Note: the PDK is modified. The flow below ran on ASAP7 with modified .lib files, in which the cells' delays, pin capacitances and power were randomly rescaled. The results are therefore not those of the original ASAP7. The other PDK files (.lef, .gds, wire RC) are unchanged.

<file path="src/rtl/busarb_pkg.sv">
// Shared definitions for the round-robin / fixed-priority bus arbiter.
`timescale 1ns/1ps
package busarb_pkg;

   localparam logic MODE_FIXED = 1'b0;
   localparam logic MODE_RR    = 1'b1;

   typedef enum logic {
      ST_IDLE = 1'b0,
      ST_OWN  = 1'b1
   } state_t;

   // Index width for a range of n values; never below 1 so vectors stay legal.
   function automatic int idx_w(input int n);
      return (n > 1) ? $clog2(n) : 1;
   endfunction

endpackage

</file>
<file path="src/rtl/busarb_pick.sv">
// Combinational rotating-priority picker: first set request at or above the start index, wrapping.
`timescale 1ns/1ps
module busarb_pick
   import busarb_pkg::*;
#(
   parameter  int N  = 4,
   localparam int IW = idx_w(N)
) (
   input  logic [N-1:0]  r,
   input  logic [IW-1:0] ptr,
   input  logic          mode,
   output logic [N-1:0]  win,
   output logic [IW-1:0] win_id,
   output logic          any
);

   logic [IW-1:0] start;
   logic [IW-1:0] idx;
   logic          found;

   // Fixed priority is just the rotating scan anchored at index 0.
   assign start = (mode == MODE_RR) ? ptr : '0;
   assign any   = |r;

   always_comb begin
      win    = '0;
      win_id = '0;
      found  = 1'b0;
      idx    = '0;
      for (int i = 0; i < N; i++) begin
         idx = IW'((int'(start) + i) % N);
         if (!found && r[idx]) begin
            found       = 1'b1;
            win[idx]    = 1'b1;
            win_id      = idx;
         end
      end
   end

endmodule

</file>
<file path="src/rtl/busarb_rr.sv">
// N-requester bus arbiter: fixed or round-robin pick, grant held while requested, bounded hold time.
`timescale 1ns/1ps
module busarb_rr
   import busarb_pkg::*;
#(
   parameter  int N        = 4,
   parameter  int MAX_HOLD = 8,
   localparam int IW       = idx_w(N)
) (
   input  logic          clk,
   input  logic          rst,
   input  logic [N-1:0]  r,
   input  logic          mode,
   output logic [N-1:0]  out,
   output logic [IW-1:0] gnt_id,
   output logic          busy
);

   // state   | meaning
   // ST_IDLE | bus free; arbitrate among r this cycle
   // ST_OWN  | requester gnt_id owns the bus; cnt = cycles owned so far

   localparam int             CW       = idx_w(MAX_HOLD + 1);
   localparam logic [CW-1:0]  CNT_SAT  = {CW{1'b1}};
   localparam logic [CW-1:0]  CNT_MAX  = CW'(MAX_HOLD);
   localparam logic [IW-1:0]  LAST_ID  = IW'(N - 1);

   state_t        state, state_nx;
   logic [N-1:0]  out_nx;
   logic [IW-1:0] gnt_id_nx;
   logic [IW-1:0] ptr, ptr_nx;
   logic [CW-1:0] cnt, cnt_nx;

   logic [N-1:0]  pick_win;
   logic [IW-1:0] pick_id;
   logic          pick_any;
   logic          owner_req;
   logic          timeout;

   busarb_pick #(.N(N)) u_pick (
      .r      (r),
      .ptr    (ptr),
      .mode   (mode),
      .win    (pick_win),
      .win_id (pick_id),
      .any    (pick_any)
   );

   assign owner_req = r[gnt_id];
   assign timeout   = (MAX_HOLD != 0) && (cnt == CNT_MAX);
   assign busy      = |out;

   always_ff @(posedge clk or posedge rst) begin
      if (rst) begin
         state  <= ST_IDLE;
         out    <= '0;
         gnt_id <= '0;
         ptr    <= '0;
         cnt    <= '0;
      end else begin
         state  <= state_nx;
         out    <= out_nx;
         gnt_id <= gnt_id_nx;
         ptr    <= ptr_nx;
         cnt    <= cnt_nx;
      end
   end

   always_comb begin
      state_nx  = state;
      out_nx    = out;
      gnt_id_nx = gnt_id;
      ptr_nx    = ptr;
      cnt_nx    = cnt;
      case (state)
         ST_IDLE: begin
            if (pick_any) begin
               state_nx  = ST_OWN;
               out_nx    = pick_win;
               gnt_id_nx = pick_id;
               cnt_nx    = CW'(1);
               if (mode == MODE_RR) begin
                  ptr_nx = (pick_id == LAST_ID) ? '0 : pick_id + IW'(1);
               end
            end
         end
         ST_OWN: begin
            // Other requesters are ignored here; release always passes through one idle cycle.
            if (!owner_req || timeout) begin
               state_nx = ST_IDLE;
               out_nx   = '0;
            end else if (cnt != CNT_SAT) begin
               cnt_nx = cnt + CW'(1);
            end
         end
         default: begin
            state_nx = ST_IDLE;
            out_nx   = '0;
         end
      endcase
   end

endmodule

</file>
<file path="config.mk">
export PLATFORM = asap7
export DESIGN_NAME = busarb_rr
export DESIGN_NICKNAME = d
export VERILOG_FILES = /design/src/rtl/busarb_pkg.sv /design/src/rtl/busarb_pick.sv /design/src/rtl/busarb_rr.sv
export SDC_FILE = /design/constraint.sdc
export NUM_CORES = 1
export LEC_CHECK = 0
export ABC_CLOCK_PERIOD_IN_PS = 200
export BC_NLDM_LIB_FILES = /design/modified/asap7sc7p5t_AO_RVT_FF_nldm_211120.lib /design/modified/asap7sc7p5t_INVBUF_RVT_FF_nldm_220122.lib /design/modified/asap7sc7p5t_OA_RVT_FF_nldm_211120.lib /design/modified/asap7sc7p5t_SIMPLE_RVT_FF_nldm_211120.lib /design/modified/asap7sc7p5t_SEQ_RVT_FF_nldm_220123.lib
export CORE_ASPECT_RATIO = 2
export CORE_UTILIZATION = 30
export CORNER = BC
export DETAILED_ROUTE_END_ITERATION = 8
export DONT_BUFFER_PORTS = 1
export GPL_TIMING_DRIVEN = 0
export PLACE_DENSITY = 0.57
export SYNTH_ARGS = -nofsm -noshare
export SYNTH_HDL_FRONTEND = slang
export SYNTH_SLANG_ARGS = --single-unit
</file>
<file path="constraint.sdc">
# times in ps, capacitances in fF
create_clock -name clk -period 200 [get_ports clk]
set_input_delay 40 -clock clk [delete_from_list [all_inputs] [get_ports clk]]
set_output_delay 40 -clock clk [all_outputs]
set_load 2 [all_outputs]
</file>
<file path="asap7_excerpts/config.mk">
# Excerpt of asap7/config.mk
# A value set with ?= is a default, which the design's own settings replace.
export DONT_USE_CELLS          = *x1p*_ASAP7* *xp*_ASAP7*
export DONT_USE_CELLS          += SDF* ICG*
export IO_PLACER_H             ?= M4
export IO_PLACER_V             ?= M5
export PLACE_DENSITY ?= 0.60
export MIN_ROUTING_LAYER       ?= M2
export MIN_CLK_ROUTING_LAYER   ?= M4
export MAX_ROUTING_LAYER       ?= M7
</file>
<file path="asap7_excerpts/tech.lef">
# Excerpt of asap7/lef/asap7_tech_1x_201209.lef
LAYER M2
  TYPE ROUTING ;
  DIRECTION HORIZONTAL ;
  WIDTH 0.018 ;
  PITCH 0.045 0.036 ;
END M2
LAYER M3
  TYPE ROUTING ;
  DIRECTION VERTICAL ;
  PITCH 0.036 ;
  WIDTH 0.018 ;
END M3
LAYER M4
  TYPE ROUTING ;
  DIRECTION HORIZONTAL ;
  PITCH 0.048 ;
  WIDTH 0.024 ;
END M4
LAYER M5
  TYPE ROUTING ;
  DIRECTION VERTICAL ;
  PITCH 0.048 ;
  WIDTH 0.024 ;
END M5
LAYER M6
  TYPE ROUTING ;
  DIRECTION HORIZONTAL ;
  PITCH 0.064 ;
  WIDTH 0.032 ;
END M6
LAYER M7
  TYPE ROUTING ;
  DIRECTION VERTICAL ;
  PITCH 0.064 ;
  WIDTH 0.032 ;
  TYPE ROUTING ;
  DIRECTION VERTICAL ;
END M7
# Excerpt of asap7/lef/asap7sc7p5t_28_R_1x_220121a.lef
SITE asap7sc7p5t
  CLASS CORE ;
  SIZE 0.054 BY 0.270 ;
END asap7sc7p5t
</file>
<file path="asap7_excerpts/setRC.tcl">
# Excerpt of asap7/setRC.tcl
# kohm/um and fF/um, for estimates until the routed wires are extracted.
set_layer_rc -layer M2 -resistance 4.62311E-02 -capacitance 1.84542E-01
set_layer_rc -layer M3 -resistance 3.63251E-02 -capacitance 1.53955E-01
set_layer_rc -layer M4 -resistance 2.03083E-02 -capacitance 1.89434E-01
set_layer_rc -layer M5 -resistance 1.93005E-02 -capacitance 1.71593E-01
set_layer_rc -layer M6 -resistance 1.18619E-02 -capacitance 1.76146E-01
set_layer_rc -layer M7 -resistance 1.25311E-02 -capacitance 1.47030E-01
set_wire_rc -signal -resistance 3.23151E-02 -capacitance 1.73323E-01
set_wire_rc -clock -resistance 5.13971E-02 -capacitance 1.44549E-01
</file>
<file path="asap7_excerpts/modified/cells.lib">
/* Modified .lib (not the original ASAP7 values) */
/* Excerpt of the modified library that the flow read. It holds, for a selection of cell families,
   the type with the most total area after synthesis of the first run. Some cells of the worst setup
   path after synthesis of the first run are included. Some of that path's arcs have their delay
   table, with only the index points near the path's slews and loads. The other tables are samples,
   cut to their first index points. Units and nominal conditions, the same in each file, are given
   once. Other cells, attributes and tables are omitted. */
/* /design/modified/asap7sc7p5t_AO_RVT_FF_nldm_211120.lib (modified) */
library (asap7sc7p5t_AO_RVT_FF_nldm_211120) {
  delay_model : table_lookup;
  capacitive_load_unit (1,ff);
  leakage_power_unit : "1pW";
  time_unit : "1ps";
  voltage_unit : "1V";
  nom_voltage : 0.77;
  lu_table_template (delay_template_7x7_x1) {
    variable_1 : input_net_transition;
    variable_2 : total_output_net_capacitance;
  }
  cell (AO21x1_ASAP7_75t_R) {
    area : 0.08748;
    leakage_power () {
      value : 113.181;
    }
    pin (Y) {
      direction : output;
      function : "(A1 * A2) + (B)";
      timing () {
        related_pin : "A2";
        timing_sense : positive_unate;
        timing_type : combinational;
        cell_fall (delay_template_7x7_x1) {
          index_1 ("40, 80");
          index_2 ("0.72, 1.44, 2.88");
          values ( \
            "20.7469, 22.9573, 26.7132", \
            "25.9768, 28.2899, 32.1737" \
          );
        }
      }
    }
    pin (A1) {
      direction : input;
      capacitance : 0.849411;
    }
    pin (A2) {
      direction : input;
      capacitance : 0.868817;
    }
    pin (B) {
      direction : input;
      capacitance : 0.869214;
    }
  }
  cell (AOI211x1_ASAP7_75t_R) {
    area : 0.17496;
    pin (Y) {
      direction : output;
      function : "(!A1 * !B * !C) + (!A2 * !B * !C)";
      timing () {
        related_pin : "A1";
        timing_sense : negative_unate;
        timing_type : combinational;
        cell_fall (delay_template_7x7_x1) {
          index_1 ("5, 10");
          index_2 ("5.76, 11.52, 23.04");
          values ( \
            "31.063, 53.6318, 98.6497", \
            "31.9656, 54.5737, 99.5651" \
          );
        }
      }
    }
    pin (A1) {
      direction : input;
      capacitance : 1.2546;
    }
    pin (A2) {
      direction : input;
      capacitance : 1.36589;
    }
    pin (B) {
      direction : input;
      capacitance : 1.33585;
    }
    pin (C) {
      direction : input;
      capacitance : 1.45176;
    }
  }
}
/* /design/modified/asap7sc7p5t_INVBUF_RVT_FF_nldm_220122.lib (modified) */
library (asap7sc7p5t_INVBUF_RVT_FF_nldm_211120) {
  lu_table_template (delay_template_7x7_x1) {
    variable_1 : input_net_transition;
    variable_2 : total_output_net_capacitance;
  }
  power_lut_template (power_template_7x7_x1) {
    variable_1 : input_transition_time;
    variable_2 : total_output_net_capacitance;
  }
  cell (BUFx6f_ASAP7_75t_R) {
    area : 0.1458;
    leakage_power () {
      value : 540.125;
    }
    pin (Y) {
      direction : output;
      function : "A";
      timing () {
        related_pin : "A";
        timing_sense : positive_unate;
        timing_type : combinational;
        cell_rise (delay_template_7x7_x1) {
          index_1 ("5, 10");
          index_2 ("2.88, 5.76");
          values ( \
            "7.93752, 9.14359", \
            "9.05619, 10.2562" \
          );
        }
      }
    }
    pin (A) {
      direction : input;
      capacitance : 1.45314;
    }
  }
  cell (INVx1_ASAP7_75t_R) {
    area : 0.04374;
    leakage_power () {
      value : 48.272;
    }
    pin (Y) {
      direction : output;
      function : "!A";
      internal_power () {
        related_pin : "A";
        rise_power (power_template_7x7_x1) {
          index_1 ("5, 10");
          index_2 ("0.72, 1.44, 2.88");
          values ( \
            "0.104596, 0.107725, 0.110291", \
            "0.100708, 0.102591, 0.104497" \
          );
        }
      }
    }
    pin (A) {
      direction : input;
      capacitance : 0.813622;
    }
  }
  cell (INVx2_ASAP7_75t_R) {
    area : 0.05832;
    pin (Y) {
      direction : output;
      function : "!A";
      timing () {
        related_pin : "A";
        timing_sense : negative_unate;
        timing_type : combinational;
        cell_rise (delay_template_7x7_x1) {
          index_1 ("40, 80, 160");
          index_2 ("5.76, 11.52, 23.04");
          values ( \
            "16.0817, 23.061, 34.7356", \
            "21.6092, 31.0517, 45.1774", \
            "29.3256, 42.0921, 61.0447" \
          );
        }
      }
    }
    pin (A) {
      direction : input;
      capacitance : 1.57134;
    }
  }
}
/* /design/modified/asap7sc7p5t_OA_RVT_FF_nldm_211120.lib (modified) */
library (asap7sc7p5t_OA_RVT_FF_nldm_211120) {
  lu_table_template (delay_template_7x7_x1) {
    variable_1 : input_net_transition;
    variable_2 : total_output_net_capacitance;
  }
  power_lut_template (power_template_7x7_x1) {
    variable_1 : input_transition_time;
    variable_2 : total_output_net_capacitance;
  }
  cell (OA21x2_ASAP7_75t_R) {
    area : 0.10206;
    leakage_power () {
      value : 200.084;
    }
    pin (Y) {
      direction : output;
      function : "(A1 * B) + (A2 * B)";
      timing () {
        related_pin : "A1";
        timing_sense : positive_unate;
        timing_type : combinational;
        cell_rise (delay_template_7x7_x1) {
          index_1 ("5, 10");
          index_2 ("1.44, 2.88, 5.76");
          values ( \
            "9.78366, 11.3666, 14.0782", \
            "10.6979, 12.2812, 14.9906" \
          );
        }
      }
      internal_power () {
        related_pin : "B";
        when : "(!A1 * A2)";
        rise_power (power_template_7x7_x1) {
          index_1 ("5, 10");
          index_2 ("1.44, 2.88, 5.76");
          values ( \
            "0.216678, 0.226705, 0.237879", \
            "0.21079, 0.220152, 0.23192" \
          );
        }
      }
    }
    pin (A1) {
      direction : input;
      capacitance : 0.735845;
    }
    pin (A2) {
      direction : input;
      capacitance : 0.771703;
    }
    pin (B) {
      direction : input;
      capacitance : 0.757222;
    }
  }
}
/* /design/modified/asap7sc7p5t_SIMPLE_RVT_FF_nldm_211120.lib (modified) */
library (asap7sc7p5t_SIMPLE_RVT_FF_nldm_250407) {
  lu_table_template (delay_template_7x7) {
    variable_1 : input_net_transition;
    variable_2 : total_output_net_capacitance;
  }
  cell (AND2x2_ASAP7_75t_R) {
    area : 0.08748;
    cell_leakage_power : 157.19;
    leakage_power () {
      value : 157.19;
    }
    pin (Y) {
      direction : output;
      function : "(A * B)";
    }
    pin (A) {
      direction : input;
      capacitance : 0.656011;
    }
    pin (B) {
      direction : input;
      capacitance : 0.669333;
    }
  }
  cell (AND2x6_ASAP7_75t_R) {
    area : 0.17496;
    pin (Y) {
      direction : output;
      function : "(A * B)";
      timing () {
        related_pin : "A";
        timing_sense : positive_unate;
        timing_type : combinational;
        cell_rise (delay_template_7x7) {
          index_1 ("20, 40");
          index_2 ("5.76, 11.52");
          values ( \
            "16.1451, 18.7278", \
            "18.3731, 21.0076" \
          );
        }
      }
    }
    pin (A) {
      direction : input;
      capacitance : 1.30851;
    }
    pin (B) {
      direction : input;
      capacitance : 1.26079;
    }
  }
  cell (NAND2x1_ASAP7_75t_R) {
    area : 0.08748;
    cell_leakage_power : 200.813;
    leakage_power () {
      value : 200.813;
    }
    pin (Y) {
      direction : output;
      function : "(!A) + (!B)";
      timing () {
        related_pin : "A";
        timing_sense : negative_unate;
        timing_type : combinational;
        cell_rise (delay_template_7x7) {
          index_1 ("5, 10, 20");
          index_2 ("0.72, 1.44");
          values ( \
            "8.22024, 10.3426", \
            "9.95762, 12.0927", \
            "13.032, 15.5724" \
          );
        }
      }
    }
    pin (A) {
      direction : input;
      capacitance : 1.41346;
    }
    pin (B) {
      direction : input;
      capacitance : 1.41552;
    }
  }
  cell (NOR2x1_ASAP7_75t_R) {
    area : 0.08748;
    cell_leakage_power : 65.5982;
    leakage_power () {
      value : 65.5982;
    }
    pin (Y) {
      direction : output;
      function : "(!A * !B)";
      timing () {
        related_pin : "A";
        timing_sense : negative_unate;
        timing_type : combinational;
        cell_rise (delay_template_7x7) {
          index_1 ("5, 10");
          index_2 ("0.72, 1.44");
          values ( \
            "6.17799, 7.89804", \
            "7.28769, 9.06264" \
          );
        }
      }
    }
    pin (A) {
      direction : input;
      capacitance : 1.56879;
    }
    pin (B) {
      direction : input;
      capacitance : 1.59003;
    }
  }
  cell (OR2x2_ASAP7_75t_R) {
    area : 0.08748;
    cell_leakage_power : 304.377;
    leakage_power () {
      value : 304.377;
    }
    pin (Y) {
      direction : output;
      function : "(A) + (B)";
      timing () {
        related_pin : "A";
        timing_sense : positive_unate;
        timing_type : combinational;
        cell_rise (delay_template_7x7) {
          index_1 ("5, 10");
          index_2 ("1.44, 2.88");
          values ( \
            "15.8549, 18.4693", \
            "17.5873, 20.1949" \
          );
        }
      }
    }
    pin (A) {
      direction : input;
      capacitance : 0.614307;
    }
    pin (B) {
      direction : input;
      capacitance : 0.612085;
    }
  }
  cell (TIEHIx1_ASAP7_75t_R) {
    area : 0.04374;
    cell_leakage_power : 1.28862;
    leakage_power () {
      value : 1.28862;
    }
    pin (H) {
      direction : output;
      function : "1";
    }
  }
  cell (XOR2x2_ASAP7_75t_R) {
    area : 0.16038;
    cell_leakage_power : 235.003;
    leakage_power () {
      value : 235.003;
    }
    pin (Y) {
      direction : output;
      function : "(A * !B) + (!A * B)";
      timing () {
        related_pin : "A";
        timing_sense : non_unate;
        timing_type : combinational;
        cell_rise (delay_template_7x7) {
          index_1 ("5, 10");
          index_2 ("1.44, 2.88, 5.76");
          values ( \
            "16.6643, 18.5294, 21.7042", \
            "17.7229, 19.5909, 22.7651" \
          );
        }
      }
    }
    pin (A) {
      direction : input;
      capacitance : 0.985868;
    }
    pin (B) {
      direction : input;
      capacitance : 1.07092;
    }
  }
}
/* /design/modified/asap7sc7p5t_SEQ_RVT_FF_nldm_220123.lib (modified) */
library (asap7sc7p5t_SEQ_RVT_FF_nldm_220123) {
  lu_table_template (delay_template_7x7) {
    variable_1 : input_net_transition;
    variable_2 : total_output_net_capacitance;
  }
  power_lut_template (passive_power_template_7x1) {
    variable_1 : input_transition_time;
  }
  cell (DFFASRHQNx1_ASAP7_75t_R) {
    area : 0.37908;
    leakage_power () {
      value : 326.047;
    }
    pin (QN) {
      direction : output;
      function : "IQN";
      timing () {
        related_pin : "CLK";
        timing_sense : non_unate;
        timing_type : rising_edge;
        cell_fall (delay_template_7x7) {
          index_1 ("5, 10");
          index_2 ("5.76, 11.52");
          values ( \
            "55.2621, 70.4872", \
            "56.7664, 71.9909" \
          );
        }
      }
    }
    pin (CLK) {
      direction : input;
      capacitance : 0.533341;
      internal_power () {
        when : "(!D * !RESETN * !SETN * !QN)";
        rise_power (passive_power_template_7x1) {
          index_1 ("5, 10");
          values ( \
            "0.344535, 0.33955" \
          );
        }
      }
    }
    pin (D) {
      direction : input;
      capacitance : 0.660835;
    }
    pin (RESETN) {
      direction : input;
      capacitance : 0.851084;
    }
    pin (SETN) {
      direction : input;
      capacitance : 1.23433;
    }
    ff (IQN,IQNN) {
      clear : "!SETN";
      clocked_on : "CLK";
      next_state : "!D";
      preset : "!RESETN";
    }
  }
}
</file>
Results with the modified .lib:
# ---- Use of the excerpt's cells after synthesis of the first run
# lib_cell n area_um2
set synth_cells_by_type {}
lappend synth_cells_by_type {DFFASRHQNx1 13 4.928}
lappend synth_cells_by_type {OA21x2 16 1.633}
lappend synth_cells_by_type {INVx1 20 0.875}
lappend synth_cells_by_type {AO21x1 9 0.787}
lappend synth_cells_by_type {NAND2x1 9 0.787}
lappend synth_cells_by_type {AND2x2 7 0.612}
lappend synth_cells_by_type {AOI211x1 3 0.525}
lappend synth_cells_by_type {BUFx6f 3 0.437}
lappend synth_cells_by_type {OR2x2 3 0.262}
lappend synth_cells_by_type {AND2x6 1 0.175}
lappend synth_cells_by_type {XOR2x2 1 0.160}
lappend synth_cells_by_type {NOR2x1 1 0.087}
lappend synth_cells_by_type {INVx2 1 0.058}
lappend synth_cells_by_type {TIEHIx1 1 0.044}
lappend synth_cells_by_type {{other types (23)} 55 6.240}
lappend synth_cells_by_type {{all cells} 143 17.613}

# ---- Worst setup path after synthesis of the first run, arc by arc
# Ideal clock, no wire load.
dict set report synth_launch {
  path_kind {reg2reg}
  launch_clock_arrival_ps 0.0
}
# lib_cell arc edges in_slew_ps load_cap_fF arc_delay_ps out_arrival_ps
set synth_arcs {}
lappend synth_arcs {DFFASRHQNx1 {CLK to QN} {rise to fall} 0.0 6.35 55.3 55.3}
lappend synth_arcs {INVx2 {A to Y} {fall to rise} 42.3 7.00 17.9 73.2}
lappend synth_arcs {AND2x6 {A to Y} {rise to rise} 22.7 3.65 15.5 88.8}
lappend synth_arcs {AOI211x1 {A1 to Y} {rise to fall} 7.0 6.72 35.2 123.9}
lappend synth_arcs {AO21x1 {A2 to Y} {fall to fall} 67.5 2.83 30.3 154.3}
lappend synth_arcs {AO221x1 {A2 to Y} {fall to fall} 17.8 1.44 25.6 179.9}
lappend synth_arcs {AO32x2 {A3 to Y} {fall to fall} 12.1 0.66 26.4 206.3}
dict set report synth_path_end {
  arrival_ps 206.3
  required_time_ps 194.4
  slack_ps -11.9
}

Results with the modified .lib:
==> qor.log, run 1 <==
[drt] length of routed M4 wiring 18 µm
[cts] clock latency on the worst-skew pair 22 ps
[synthesis] leading post-synthesis cells by cell area DFFASRHQNx1_ASAP7_75t_R, OA21x2_ASAP7_75t_R, OA211x2_ASAP7_75t_R
[cts] Clock Root Buffer BUFx2_ASAP7_75t_R
[pwr] Lkg Pwr 20.94 nW
[outcome] run status complete, no violations
[cts] Max H-tree Level 1
[drt] final wirelength 388 µm
[finish] n_diodes 0
[sta] final max-slew violation count 0
[synthesis] combined area of all synthesized cells 17.61 µm²
[placement] final HPWL from detailed placement 318 µm
[placement] Port-buffer cells 0
[cts] number of buffers inserted by hold repair at cts 0
[placement] weighted congestion at the end of routability-driven global placement 0.5378
[pwr] power density normalized to cell area 40780 nW/µm²
[global_routing] number of global-route vias before repair 1352
[pwr] internal power component 467.2 µW
[worst_setup_path] Top cell by count, worst path BUFx3_ASAP7_75t_R
[sta] final critical-path required period 196.5 ps
[global_routing] pin count of the biggest net entering global routing 14
[global_routing] total gr overflow 0
[floorplanning] Die X 7.417 µm
[finish] Final Util 39.11%
[floorplanning] core region area 56.29 µm²
[floorplanning] standard-cell row count 39
[drt] number of nets with antenna violations after detailed routing 0
[worst_setup_path] Crit Path Category register to register
[sta] worst-case headroom to the max-slew limit 80.22%
[worst_setup_path] CP max FO 5
[sta] final setup vio count 0
[drt] Via Count 1412
[synthesis] cell count after synthesis 143
[drt] length of the first detailed-routing pass in iterations 4
[sta] Final period util 98.27%
[synthesis] Cell variety after synth 37
[worst_setup_path] ordered cell list for the critical path BUFx3, BUFx3, XOR2x2, AO21x2, AO32x1, AND3x4, AO221x1, AO32x2
[sta] unrepaired setup endpoints after global routing no
[pwr] total design power 897.7 µW
[worst_setup_path] kind of start point of the critical path register
[worst_setup_path] Max stage delay on crit path 38 ps
[synthesis] area share of the largest cell type after synthesis 27.98%
[pwr] Logic pwr share 70.0%
[pwr] worst vdd ir 11.55 mV
[sta] maximum clock frequency 5088 MHz
[pwr] switching share of power 47.96%
[finish] area growth from synthesis to layout 25.00%
[pwr] share of power burned in the clock network 6.0%
[sta] Slew @ Worst Pin 63.30 ps
[pwr] switching component of the power 430.5 µW
[worst_setup_path] Worst EP required 218 ps
[worst_setup_path] cell depth of the worst flop-to-flop path 8
[finish] share of final-layout standard cells stronger than drive strength 1 42.11%
[sta] Hold Vio Cnt, Final 0
[synthesis] Yosys warning total 1
[worst_setup_path] startpoint of the worst-slack reg-to-reg timing path ptr[1]$_DFFE_PP0P_
[cts] TritonCTS clock tree built
[drt] wire length per cell 1.558 µm
[pwr] portion of total power attributed to sequential cells 24.0%
[worst_setup_path] worst endpoint data arrival time 215 ps
[cts] clock transition at the registers of the reported paths 12 ps
[finish] Net count, final 179
[drt] M3 wire len 239 µm
[cts] TritonCTS sink count 13
[global_routing] global-route wire length before repair 625 µm
[drt] routed vias/inst 5.671
[drt] post-detailed-route DRC marker count 0
[worst_setup_path] setup slack of the most critical reg-to-reg path 3 ps
[worst_setup_path] destination of the worst register-to-register timing path out[1]$_DFFE_PP0P_
[synthesis] Seq cells post-synth 13
[min_path] worst hold-check path type input pin to asynchronous set/reset pin
[global_routing] Overall Global Routing Usage 5.036%
[synthesis] mean instance size in the synthesized netlist 0.1232 µm²
[drt] first-iteration detailed-routing DRC count 58
[floorplanning] top-level I/O count 14
[job] max cap viols 0
[synthesis] part of the Yosys area used for sequential elements 27.98%
[synthesis] most area-hungry cell type in the Yosys netlist DFFASRHQNx1_ASAP7_75t_R
[worst_setup_path] Worst setup EP type register
[floorplanning] Starting Density 31.29%
[sta] largest clock skew in the final design 1.870 ps
[drt] Routed M2 length 118 µm
[cts] CTS max path bufs 2
[finish] Fillers 315
[floorplanning] height of the die 12.83 µm
[worst_setup_path] highest-delay cell along the critical path DFFASRHQNx1_ASAP7_75t_R
[floorplanning] Die ar. 95.19 µm²
[cts] number of buffers inserted during clock tree synthesis 3
-- layer usage --
metal / global-route usage (%) / vias to the layer above / part of all wire (%)
M7: 0 / - / 0
M6: 0 / 0 / 0
M5: 1.993 / 0 / 3.1
M4: 0.9306 / 10 / 4.6
M3: 12.86 / 46 / 62
M2: 8.131 / 794 / 30
M1: - / 562 / -
-- cells in the final DEF, fill, tap and decap left out, types with 4 or more instances in the layout --
cell                     Yosys  final
AO21x1_ASAP7_75t_R           9      6
TIEHIx1_ASAP7_75t_R          1     13
AND4x1_ASAP7_75t_R           6      6
OA211x2_ASAP7_75t_R          8      8
NAND2x1_ASAP7_75t_R          9      9
AND2x2_ASAP7_75t_R           7      7
AND3x1_ASAP7_75t_R           6      5
BUFx2_ASAP7_75t_R            2      6
DFFASRHQNx1_ASAP7_75t_R     13     13
OAI21x1_ASAP7_75t_R          4      4
AO21x2_ASAP7_75t_R           1      4
BUFx3_ASAP7_75t_R            1     13
INVx1_ASAP7_75t_R           20     20
AO221x1_ASAP7_75t_R          4      4
OA21x2_ASAP7_75t_R          16     16
-- power groups by stage --
stage	clock [mW]	sequential, mW	combinational [mW]
floorplan	0	0.220	0.502
global placement	0	0.227	0.545
detailed placement	0	0.227	0.548
CTS	0.0552	0.216	0.590
global route	0.0585	0.218	0.655
finish	0.0542	0.215	0.628
-- state kept, by name, summed over array words and instances (netlist names) --
| name | flops |
|---|---|
| state | 1 |
| ptr | 2 |
| out | 4 |
| gnt_id | 2 |
| cnt | 4 |
-- area by class of cell --
cell class	count	area, µm²	area share (%)
buffer	8	0.8894	4.040
clock buffer	4	0.2916	1.325
inverter	21	0.9331	4.238
multi-input combinational	100	11.08	50.33
sequential	13	4.928	22.38
tap	78	2.274	10.33
tie	13	0.5686	2.583
timing repair buffer	12	1.050	4.768
-- Yosys cell counts --
cell,number
INVx1_ASAP7_75t_R,20
OA21x2_ASAP7_75t_R,16
DFFASRHQNx1_ASAP7_75t_R,13
AO21x1_ASAP7_75t_R,9
NAND2x1_ASAP7_75t_R,9
OA211x2_ASAP7_75t_R,8
AND2x2_ASAP7_75t_R,7
AND3x1_ASAP7_75t_R,6
AND4x1_ASAP7_75t_R,6
AO221x1_ASAP7_75t_R,4
OAI21x1_ASAP7_75t_R,4
AO32x1_ASAP7_75t_R,3
AOI211x1_ASAP7_75t_R,3
AOI21x1_ASAP7_75t_R,3
BUFx6f_ASAP7_75t_R,3
OR2x2_ASAP7_75t_R,3
OR3x1_ASAP7_75t_R,3
BUFx2_ASAP7_75t_R,2
OR4x1_ASAP7_75t_R,2
OR5x1_ASAP7_75t_R,2
AND2x4_ASAP7_75t_R,1
AND2x6_ASAP7_75t_R,1
AND3x2_ASAP7_75t_R,1
AND4x2_ASAP7_75t_R,1
AO21x2_ASAP7_75t_R,1
AO31x2_ASAP7_75t_R,1
AO32x2_ASAP7_75t_R,1
AOI22x1_ASAP7_75t_R,1
BUFx3_ASAP7_75t_R,1
BUFx4_ASAP7_75t_R,1
BUFx4f_ASAP7_75t_R,1
INVx2_ASAP7_75t_R,1
NOR2x1_ASAP7_75t_R,1
OA22x2_ASAP7_75t_R,1
OAI22x1_ASAP7_75t_R,1
TIEHIx1_ASAP7_75t_R,1
XOR2x2_ASAP7_75t_R,1
-- worst max-delay path: cells and delay by family (launching register included) --
kind	cells	cell delay [ps]
compound gates	4	93
flops	1	38
buf+inv	2	24
simple gates	1	18
xor+xnor	1	17
-- cells by family (layout without fill, tap and decap cells) --
group | count (synthesis) | after routing | share of synthesized area [%]
AO/OA/AOI/OAI | 56 | 56 | 37.09
AND/OR/NAND/NOR | 43 | 43 | 23.43
buffers and inverters | 29 | 45 | 10.35
flip-flops | 13 | 13 | 27.98
other | 1 | 13 | 0.2483
XOR/XNOR | 1 | 1 | 0.9106
-- worst max-delay path by stage --
stage | start | to | slack (ps) | cells after the start
2_1_floorplan | ptr[1]$_DFFE_PP0P_ | out[1]$_DFFE_PP0P_ | -12 | 6
3_3_place_gp | ptr[1]$_DFFE_PP0P_ | out[1]$_DFFE_PP0P_ | -28 | 6
3_5_place_dp | ptr[1]$_DFFE_PP0P_ | out[1]$_DFFE_PP0P_ | -26 | 6
4_1_cts | ptr[0]$_DFFE_PP0P_ | out[1]$_DFFE_PP0P_ | 0.6 | 7
5_1_grt | ptr[0]$_DFFE_PP0P_ | out[1]$_DFFE_PP0P_ | 0.2 | 7
6_report | ptr[1]$_DFFE_PP0P_ | out[1]$_DFFE_PP0P_ | 3 | 8
-- through the flow --
step                      hold WS (ps)  setup TNS, ps  std cells  worst slack [ps]  instance area, µm²
after floorplan                  36.85         -16.32        155            -11.89               18.14
after global placement           38.63         -75.44        233            -28.04               20.41
after detailed placement         39.44         -68.28        233            -26.10               20.41
after CTS                        18.11              0        243            0.5538               21.36
after global routing             18.26              0        249            0.2207               22.02
final                            17.16              0        249             3.462               22.02
-- repair_timing --
item,in CTS,in global routing
setup buffers,6,6
endpoints found under the setup margin,5,3
pin swaps,3,6
gates resized for setup,3,3
gates cloned,0,0
Note: power is estimated with default switching activity, not from simulation.
==> inputs of run 2 (changes only) <==
--- a/config.mk
+++ b/config.mk
@@ -12,2 +12,3 @@
 export CORNER = BC
+export CTS_CLUSTER_DIAMETER = 10
 export DETAILED_ROUTE_END_ITERATION = 8
==> constraint.sdc (replaced) <==
# times in ps, capacitances in fF
create_clock -name clk -period 200 [get_ports clk]
set_input_delay 20 -clock clk [delete_from_list [all_inputs] [get_ports clk]]
set_output_delay 20 -clock clk [all_outputs]
set_load 2 [all_outputs]
Results with the modified .lib:
==> run 2 against run 1 <==
Total power hardly changed. Largest power group unchanged. Setup slack better by 0.44 ps. Maximum frequency rose by 0.22%. Routed wire length did not move. Largest cell class unchanged.
==> qor.log, run 2 (synthesis gave the netlist of run 1 again) <==
[outcome] run status complete, no violations
[pwr] worst vdd ir 11.53 mV [-0.13%]
[cts] TritonCTS sink count 13 [unchanged]
[floorplanning] standard-cell row count 39 [unchanged]
[finish] Final Util 39.24% [+0.13 points]
[placement] # placed instances 233 [unchanged]
[placement] standard cell area after detailed placement 20.41 µm² [unchanged]
[global_routing] Overall Global Routing Usage 5.028% [-0.0073 points]
[finish] area growth from synthesis to layout 25.41%
[cts] number of buffers inserted during clock tree synthesis 3 [unchanged]
[sta] maximum clock frequency 5099 MHz [+0.22%]
[placement] Port-buffer cells 0 [unchanged]
[sta] Slew @ Worst Pin 63.25 ps [-0.04349 ps]
[worst_setup_path] kind of start point of the critical path register
[drt] wire length per cell 1.552 µm [-0.40%]
[sta] Final WS setup 3.901 ps [+0.4393 ps]
[finish] leading registers by flop count cnt: 4 flops, out: 4 flops
[finish] n_diodes 0 [unchanged]
[finish] share of final-layout standard cells stronger than drive strength 1 42.44% [+0.34 points]
[drt] post-detailed-route DRC marker count 0 [unchanged]
[sta] final setup vio count 0 [unchanged]
[finish] count of placed standard cells in the final layout, fillers left out 250 [+0.40%]
[finish] Net count, final 180 [+0.56%]
[drt] first-iteration detailed-routing DRC count 49 [-16%]
[worst_setup_path] Worst Setup EP out[1]$_DFFE_PP0P_
[finish] FF+latch area 4.928 µm² [unchanged]
[placement] final HPWL from detailed placement 318 µm [unchanged]
[sta] largest clock skew in the final design 1.870 ps [unchanged]
[pwr] power density normalized to cell area 40640 nW/µm² [-0.34%]
[worst_setup_path] Crit Path Category register to register
[drt] routed vias/inst 5.680 [+0.16%]
[sta] Min Hold Slack 5.645 ps [-11.52 ps]
[worst_setup_path] destination of the worst register-to-register timing path out[1]$_DFFE_PP0P_
[cts] Clock Root Buffer BUFx2_ASAP7_75t_R
[worst_setup_path] crit path from ptr[1]$_DFFE_PP0P_
[global_routing] pin count of the biggest net entering global routing 14 [unchanged]
[sta] unrepaired setup endpoints after global routing no
[sta] final max-slew violation count 0 [unchanged]
[global_routing] global-route wire length before repair 625 µm [unchanged]
[finish] Fillers 315 [unchanged]
[worst_setup_path] setup slack of the most critical reg-to-reg path 4 ps [about the same]
[worst_setup_path] cell depth of the worst flop-to-flop path 8 [unchanged]
[placement] weighted congestion at the end of routability-driven global placement 0.5378 [unchanged]
[floorplanning] height of the die 12.83 µm [unchanged]
[finish] most common cell after layout, fill and taps aside INVx1_ASAP7_75t_R
[placement] dpl ws -26.10 ps [unchanged]
[job] max cap viols 0 [unchanged]
[drt] length of the first detailed-routing pass in iterations 4 [unchanged]
[finish] most used cells in the layout excluding fill and tap cells INVx1_ASAP7_75t_R, OA21x2_ASAP7_75t_R, BUFx3_ASAP7_75t_R, DFFASRHQNx1_ASAP7_75t_R, TIEHIx1_ASAP7_75t_R
[floorplanning] Die X 7.417 µm [unchanged]
[global_routing] total gr overflow 0 [unchanged]
[floorplanning] Starting Density 31.29% [unchanged]
[floorplanning] Die ar. 95.19 µm² [unchanged]
[cts] clock latency on the worst-skew pair 22 ps [about the same]
[sta] Final period util 98.05% [-0.22 points]
[worst_setup_path] Worst setup EP type register
[cts] clock transition at the registers of the reported paths 12 ps [about the same]
[sta] Hold Vio Cnt, Final 0 [unchanged]
[min_path] worst hold-check path type input pin to asynchronous set/reset pin
[cts] CTS max path bufs 2 [unchanged]
[global_routing] number of global-route vias before repair 1352 [unchanged]
[floorplanning] core region area 56.29 µm² [unchanged]
[worst_setup_path] worst endpoint data arrival time 215 ps [about the same]
[pwr] Lkg Pwr 21.03 nW [+0.43%]
[sta] worst-case headroom to the max-slew limit 80.23% [about the same]
[finish] post-route cell area 22.09 µm² [+0.33%]
[drt] final wirelength 388 µm [unchanged]
[drt] Via Count 1420 [+0.57%]
[sta] sum of negative setup slack 0 ps [unchanged]
[worst_setup_path] CP max FO 5 [unchanged]
[worst_setup_path] Worst EP required 218 ps [about the same]
[sta] final critical-path required period 196.1 ps [-0.4393 ps]
[pwr] total design power 897.6 µW [about the same]
[drt] number of nets with antenna violations after detailed routing 0 [unchanged]
[cts] Max H-tree Level 1 [unchanged]
[finish] area of the multi-input gates 11.08 µm² [unchanged]
[floorplanning] top-level I/O count 14 [unchanged]
[worst_setup_path] startpoint of the worst-slack reg-to-reg timing path ptr[1]$_DFFE_PP0P_
[cts] TritonCTS clock tree built
-- run 2: final cells by class --
cell class | count | area share, %
buffer | 8 | 4.026
tap | 78 | 10.30
tie | 13 | 2.574
sequential | 13 | 22.31
clock buffer | 4 | 1.320
inverter | 21 | 4.224
multi-input combinational | 100 | 50.17
timing repair buffer | 13 | 5.083
-- run 2: critical path, stage by stage (launching register included) --
cell	delay, ps
DFFASRHQNx1_ASAP7_75t_R	38
BUFx3_ASAP7_75t_R	13
BUFx3_ASAP7_75t_R	11
XOR2x2_ASAP7_75t_R	17
AO21x2_ASAP7_75t_R	19
AO32x1_ASAP7_75t_R	24
AND3x4_ASAP7_75t_R	18
AO221x1_ASAP7_75t_R	23
AO32x2_ASAP7_75t_R	27
-- run 2: how the worst min path moves through the flow --
stage                     startpoint                  to  slack [ps]  cells after the start
after detailed placement         rst  ptr[0]$_DFFE_PP0P_          22                      1
after floorplan                  rst  cnt[0]$_DFFE_PP0P_          19                      1
after global routing             rst  ptr[0]$_DFFE_PP0P_           7                      2
final                            rst  ptr[1]$_DFFE_PP0P_           6                      2
after CTS                        rst  ptr[0]$_DFFE_PP0P_           7                      2
after global placement           rst  ptr[0]$_DFFE_PP0P_          21                      1
-- run 2: what timing repair did --
| item | CTS | global route |
|---|---|---|
| cloned | 0 | 0 |
| hold endpoints to repair | 13 | 0 |
| pin swaps | 3 | 6 |
| setup endpoints to repair | 5 | 3 |
| hold buffers | 1 | 0 |
| gates resized for setup | 3 | 3 |
| setup buffers | 6 | 6 |
-- run 2: power breakdown --
part	switching, mW	leakage (nW)	internal, mW	total, mW
clock	0.0333	0.360	0.0209	0.0542
combinational	0.352	18.1	0.276	0.628
sequential	0.0444	2.55	0.171	0.215
-- run 2: per-layer routing --
layer | up-vias | wire, µm | GRT usage (%)
M4 | 10 | 19 | 0.9306
M5 | 0 | 12 | 1.908
M2 | 794 | 116 | 8.131
M6 | 0 | 0 | 0
M3 | 52 | 239 | 12.90
M1 | 564 | - | -
M7 | - | 0 | 0
==> inputs of run 3 (changes only) <==
- CORE_ASPECT_RATIO: 2 -> unset
- CORE_UTILIZATION: 30 -> 56
- PLACE_DENSITY: 0.57 -> 0.86
Results with the modified .lib:
==> run 3 against run 2 <==
First-iteration DRC count rose by 84%. Die area is 39% lower. Count of clock-buffer cells in the layout unchanged. Critical path type unchanged. Non-clock buffer count shrank 1. Final cell count decreased by 16%. Via count is 3.7% higher. Sequential power about the same. Critical path depth fell by 1.
==> qor.log, run 3 (synthesis gave the netlist of run 1 again) <==
[outcome] run status complete, no violations
[cts] TritonCTS clock tree built
[cts] TritonCTS sink count 13 [unchanged]
[cts] Clock Root Buffer BUFx2_ASAP7_75t_R
[pwr] internal power component 460.2 µW [-1.6%]
[finish] count of placed standard cells in the final layout, fillers left out 211 [-16%]
[pwr] Lkg Pwr 20.89 nW [-0.67%]
[placement] Port-buffer cells 0 [unchanged]
[sta] Min Hold Slack 6.947 ps [+1.302 ps]
[global_routing] number of global-route vias before repair 1315 [-2.7%]
[finish] share of final-layout standard cells stronger than drive strength 1 41.52% [-0.92 points]
[finish] most common cell after layout, fill and taps aside INVx1_ASAP7_75t_R
[floorplanning] core region area 30.03 µm² [-47%]
[drt] post-detailed-route DRC marker count 0 [unchanged]
[finish] Net count, final 179 [-0.56%]
[drt] final wirelength 361 µm [-7.0%]
[drt] wire length per cell 1.711 µm [+10%]
[drt] length of the first detailed-routing pass in iterations 3 [-1]
[cts] Max H-tree Level 1 [unchanged]
[floorplanning] top-level I/O count 14 [unchanged]
[pwr] switching component of the power 428.4 µW [-0.42%]
[finish] Final Util 69.37% [+30 points]
[cts] clock latency on the worst-skew pair 22 ps [about the same]
[global_routing] pin count of the biggest net entering global routing 14 [unchanged]
[sta] largest clock skew in the final design 1.627 ps [-0.2425 ps]
[pwr] portion of total power attributed to sequential cells 24.2% [+0.2 points]
[drt] first-iteration detailed-routing DRC count 90 [+84%]
[sta] unrepaired setup endpoints after global routing yes
[floorplanning] Die ar. 57.88 µm² [-39%]
[worst_setup_path] kind of start point of the critical path register
[sta] final critical-path required period 199.2 ps [+3.060 ps]
[drt] routed vias/inst 6.976 [+23%]
[pwr] switching share of power 48.21% [+0.28 points]
[finish] leading registers by flop count cnt: 4 flops, out: 4 flops
[sta] final max-slew violation count 0 [unchanged]
[worst_setup_path] Worst EP required 209 ps [-9 ps]
[drt] Via Count 1472 [+3.7%]
[worst_setup_path] cell depth of the worst flop-to-flop path 7 [-1]
[worst_setup_path] Worst setup EP type register
[finish] n_diodes 0 [unchanged]
[cts] number of buffers inserted during clock tree synthesis 3 [unchanged]
[min_path] worst hold-check path type input pin to asynchronous set/reset pin
[floorplanning] height of the die 7.608 µm [-41%]
[floorplanning] standard-cell row count 20 [-49%]
[cts] clock transition at the registers of the reported paths 13 ps [about the same]
[job] max cap viols 0 [unchanged]
[sta] maximum clock frequency 5021 MHz [-1.5%]
[worst_setup_path] setup slack of the most critical reg-to-reg path 0.8 ps [-3 ps]
[cts] CTS max path bufs 2 [unchanged]
[worst_setup_path] worst endpoint data arrival time 208 ps [-6 ps]
[sta] Slew @ Worst Pin 61.82 ps [-1.429 ps]
[pwr] Logic pwr share 69.9% [about the same]
[worst_setup_path] CP max FO 8 [+3]
[placement] weighted congestion at the end of routability-driven global placement 0.4927 [-8.4%]
[drt] number of nets with antenna violations after detailed routing 0 [unchanged]
[finish] area growth from synthesis to layout 18.29%
[floorplanning] Die X 7.608 µm [+2.6%]
[pwr] power density normalized to cell area 42650 nW/µm² [+4.9%]
[worst_setup_path] destination of the worst register-to-register timing path out[1]$_DFFE_PP0P_
[sta] Hold Vio Cnt, Final 0 [unchanged]
[global_routing] Overall Global Routing Usage 7.652% [+2.6 points]
[sta] Final period util 99.58% [+1.5 points]
[placement] # placed instances 195 [-16%]
[floorplanning] Starting Density 58.64% [+27 points]
[pwr] worst vdd ir 22.79 mV [+98%]
[worst_setup_path] Crit Path Category register to register
[worst_setup_path] startpoint of the worst-slack reg-to-reg timing path ptr[0]$_DFFE_PP0P_
[sta] worst-case headroom to the max-slew limit 80.68% [+0.45 points]
[placement] final HPWL from detailed placement 277.3 µm [-13%]
[global_routing] global-route wire length before repair 583 µm [-6.7%]
[pwr] share of power burned in the clock network 5.9% [about the same]
[sta] sum of negative setup slack 0 ps [unchanged]
[sta] final setup vio count 0 [unchanged]
[finish] most used cells in the layout excluding fill and tap cells INVx1_ASAP7_75t_R, OA21x2_ASAP7_75t_R, DFFASRHQNx1_ASAP7_75t_R, TIEHIx1_ASAP7_75t_R, BUFx3_ASAP7_75t_R
[global_routing] total gr overflow 0 [unchanged]
[run 3: changes by cell type in the layout (fill, tap and decap cells not counted), sizes merged]
cell	delta
BUF	-1
[run 3: worst max path at each step]
| stage | to | start | cells after the start |
|---|---|---|---|
| 6_report | out[1]$_DFFE_PP0P_ | ptr[0]$_DFFE_PP0P_ | 7 |
| 5_1_grt | out[1]$_DFFE_PP0P_ | ptr[0]$_DFFE_PP0P_ | 7 |
| 4_1_cts | out[1]$_DFFE_PP0P_ | ptr[0]$_DFFE_PP0P_ | 7 |
| 3_5_place_dp | out[1]$_DFFE_PP0P_ | ptr[1]$_DFFE_PP0P_ | 6 |
| 3_3_place_gp | out[1]$_DFFE_PP0P_ | ptr[1]$_DFFE_PP0P_ | 6 |
| 2_1_floorplan | out[1]$_DFFE_PP0P_ | ptr[1]$_DFFE_PP0P_ | 6 |
[run 3: through the flow]
step / power [mW] / cell area (µm²) / setup slack (ps)
after global placement: 0.7606 / 19.30 / -26.26
after CTS: 0.8508 / 20.24 / 0.05387
after floorplan: 0.7218 / 18.14 / -11.89
final: 0.8886 / 20.83 / 0.8409
after detailed placement: 0.7716 / 19.30 / -28.47
after global routing: 0.9163 / 20.83 / -1.537
[run 3: what timing repair did]
item / CTS / global route
pin swaps: 3 / 8
endpoints found under the setup margin: 6 / 3
hold endpoints to repair: 13 / 0
setup buffers: 5 / 6
hold buffers: 1 / 0
gates cloned: 0 / 0
gates resized for setup: 3 / 1
[run 3: power groups by stage]
stage	sequential [mW]	clock, mW	combinational, mW
final	0.215	0.0526	0.621
after global routing	0.218	0.0569	0.641
after CTS	0.215	0.0535	0.583
after detailed placement	0.227	0	0.545
after global placement	0.225	0	0.536
after floorplan	0.220	0	0.502
[run 3: cell type report]
type	count	area [µm²]
Fill cell	155	9.200
Inverter	21	0.9331
Tie cell	13	0.5686
Tap cell	40	1.166
Buffer	8	0.8894
Sequential cell	13	4.928
Clock buffer	4	0.2916
Multi-Input combinational cell	100	10.96
Timing Repair Buffer	12	1.094
[run 3: routing by layer]
| layer | global-route usage [%] | wire length (µm) |
|---|---|---|
| M7 | 0 | 0 |
| M6 | 0 | 0 |
| M5 | 1.515 | 9 |
| M4 | 3.039 | 39 |
| M3 | 16.56 | 191 |
| M2 | 16.15 | 120 |
[run 3: critical path: stages (launching register included)]
cell                     delay [ps]
DFFASRHQNx1_ASAP7_75t_R          46
BUFx6f_ASAP7_75t_R               14
XOR2x2_ASAP7_75t_R               22
AO21x2_ASAP7_75t_R               19
AO32x1_ASAP7_75t_R               21
AND3x4_ASAP7_75t_R               18
AO221x1_ASAP7_75t_R              22
AO32x2_ASAP7_75t_R               22
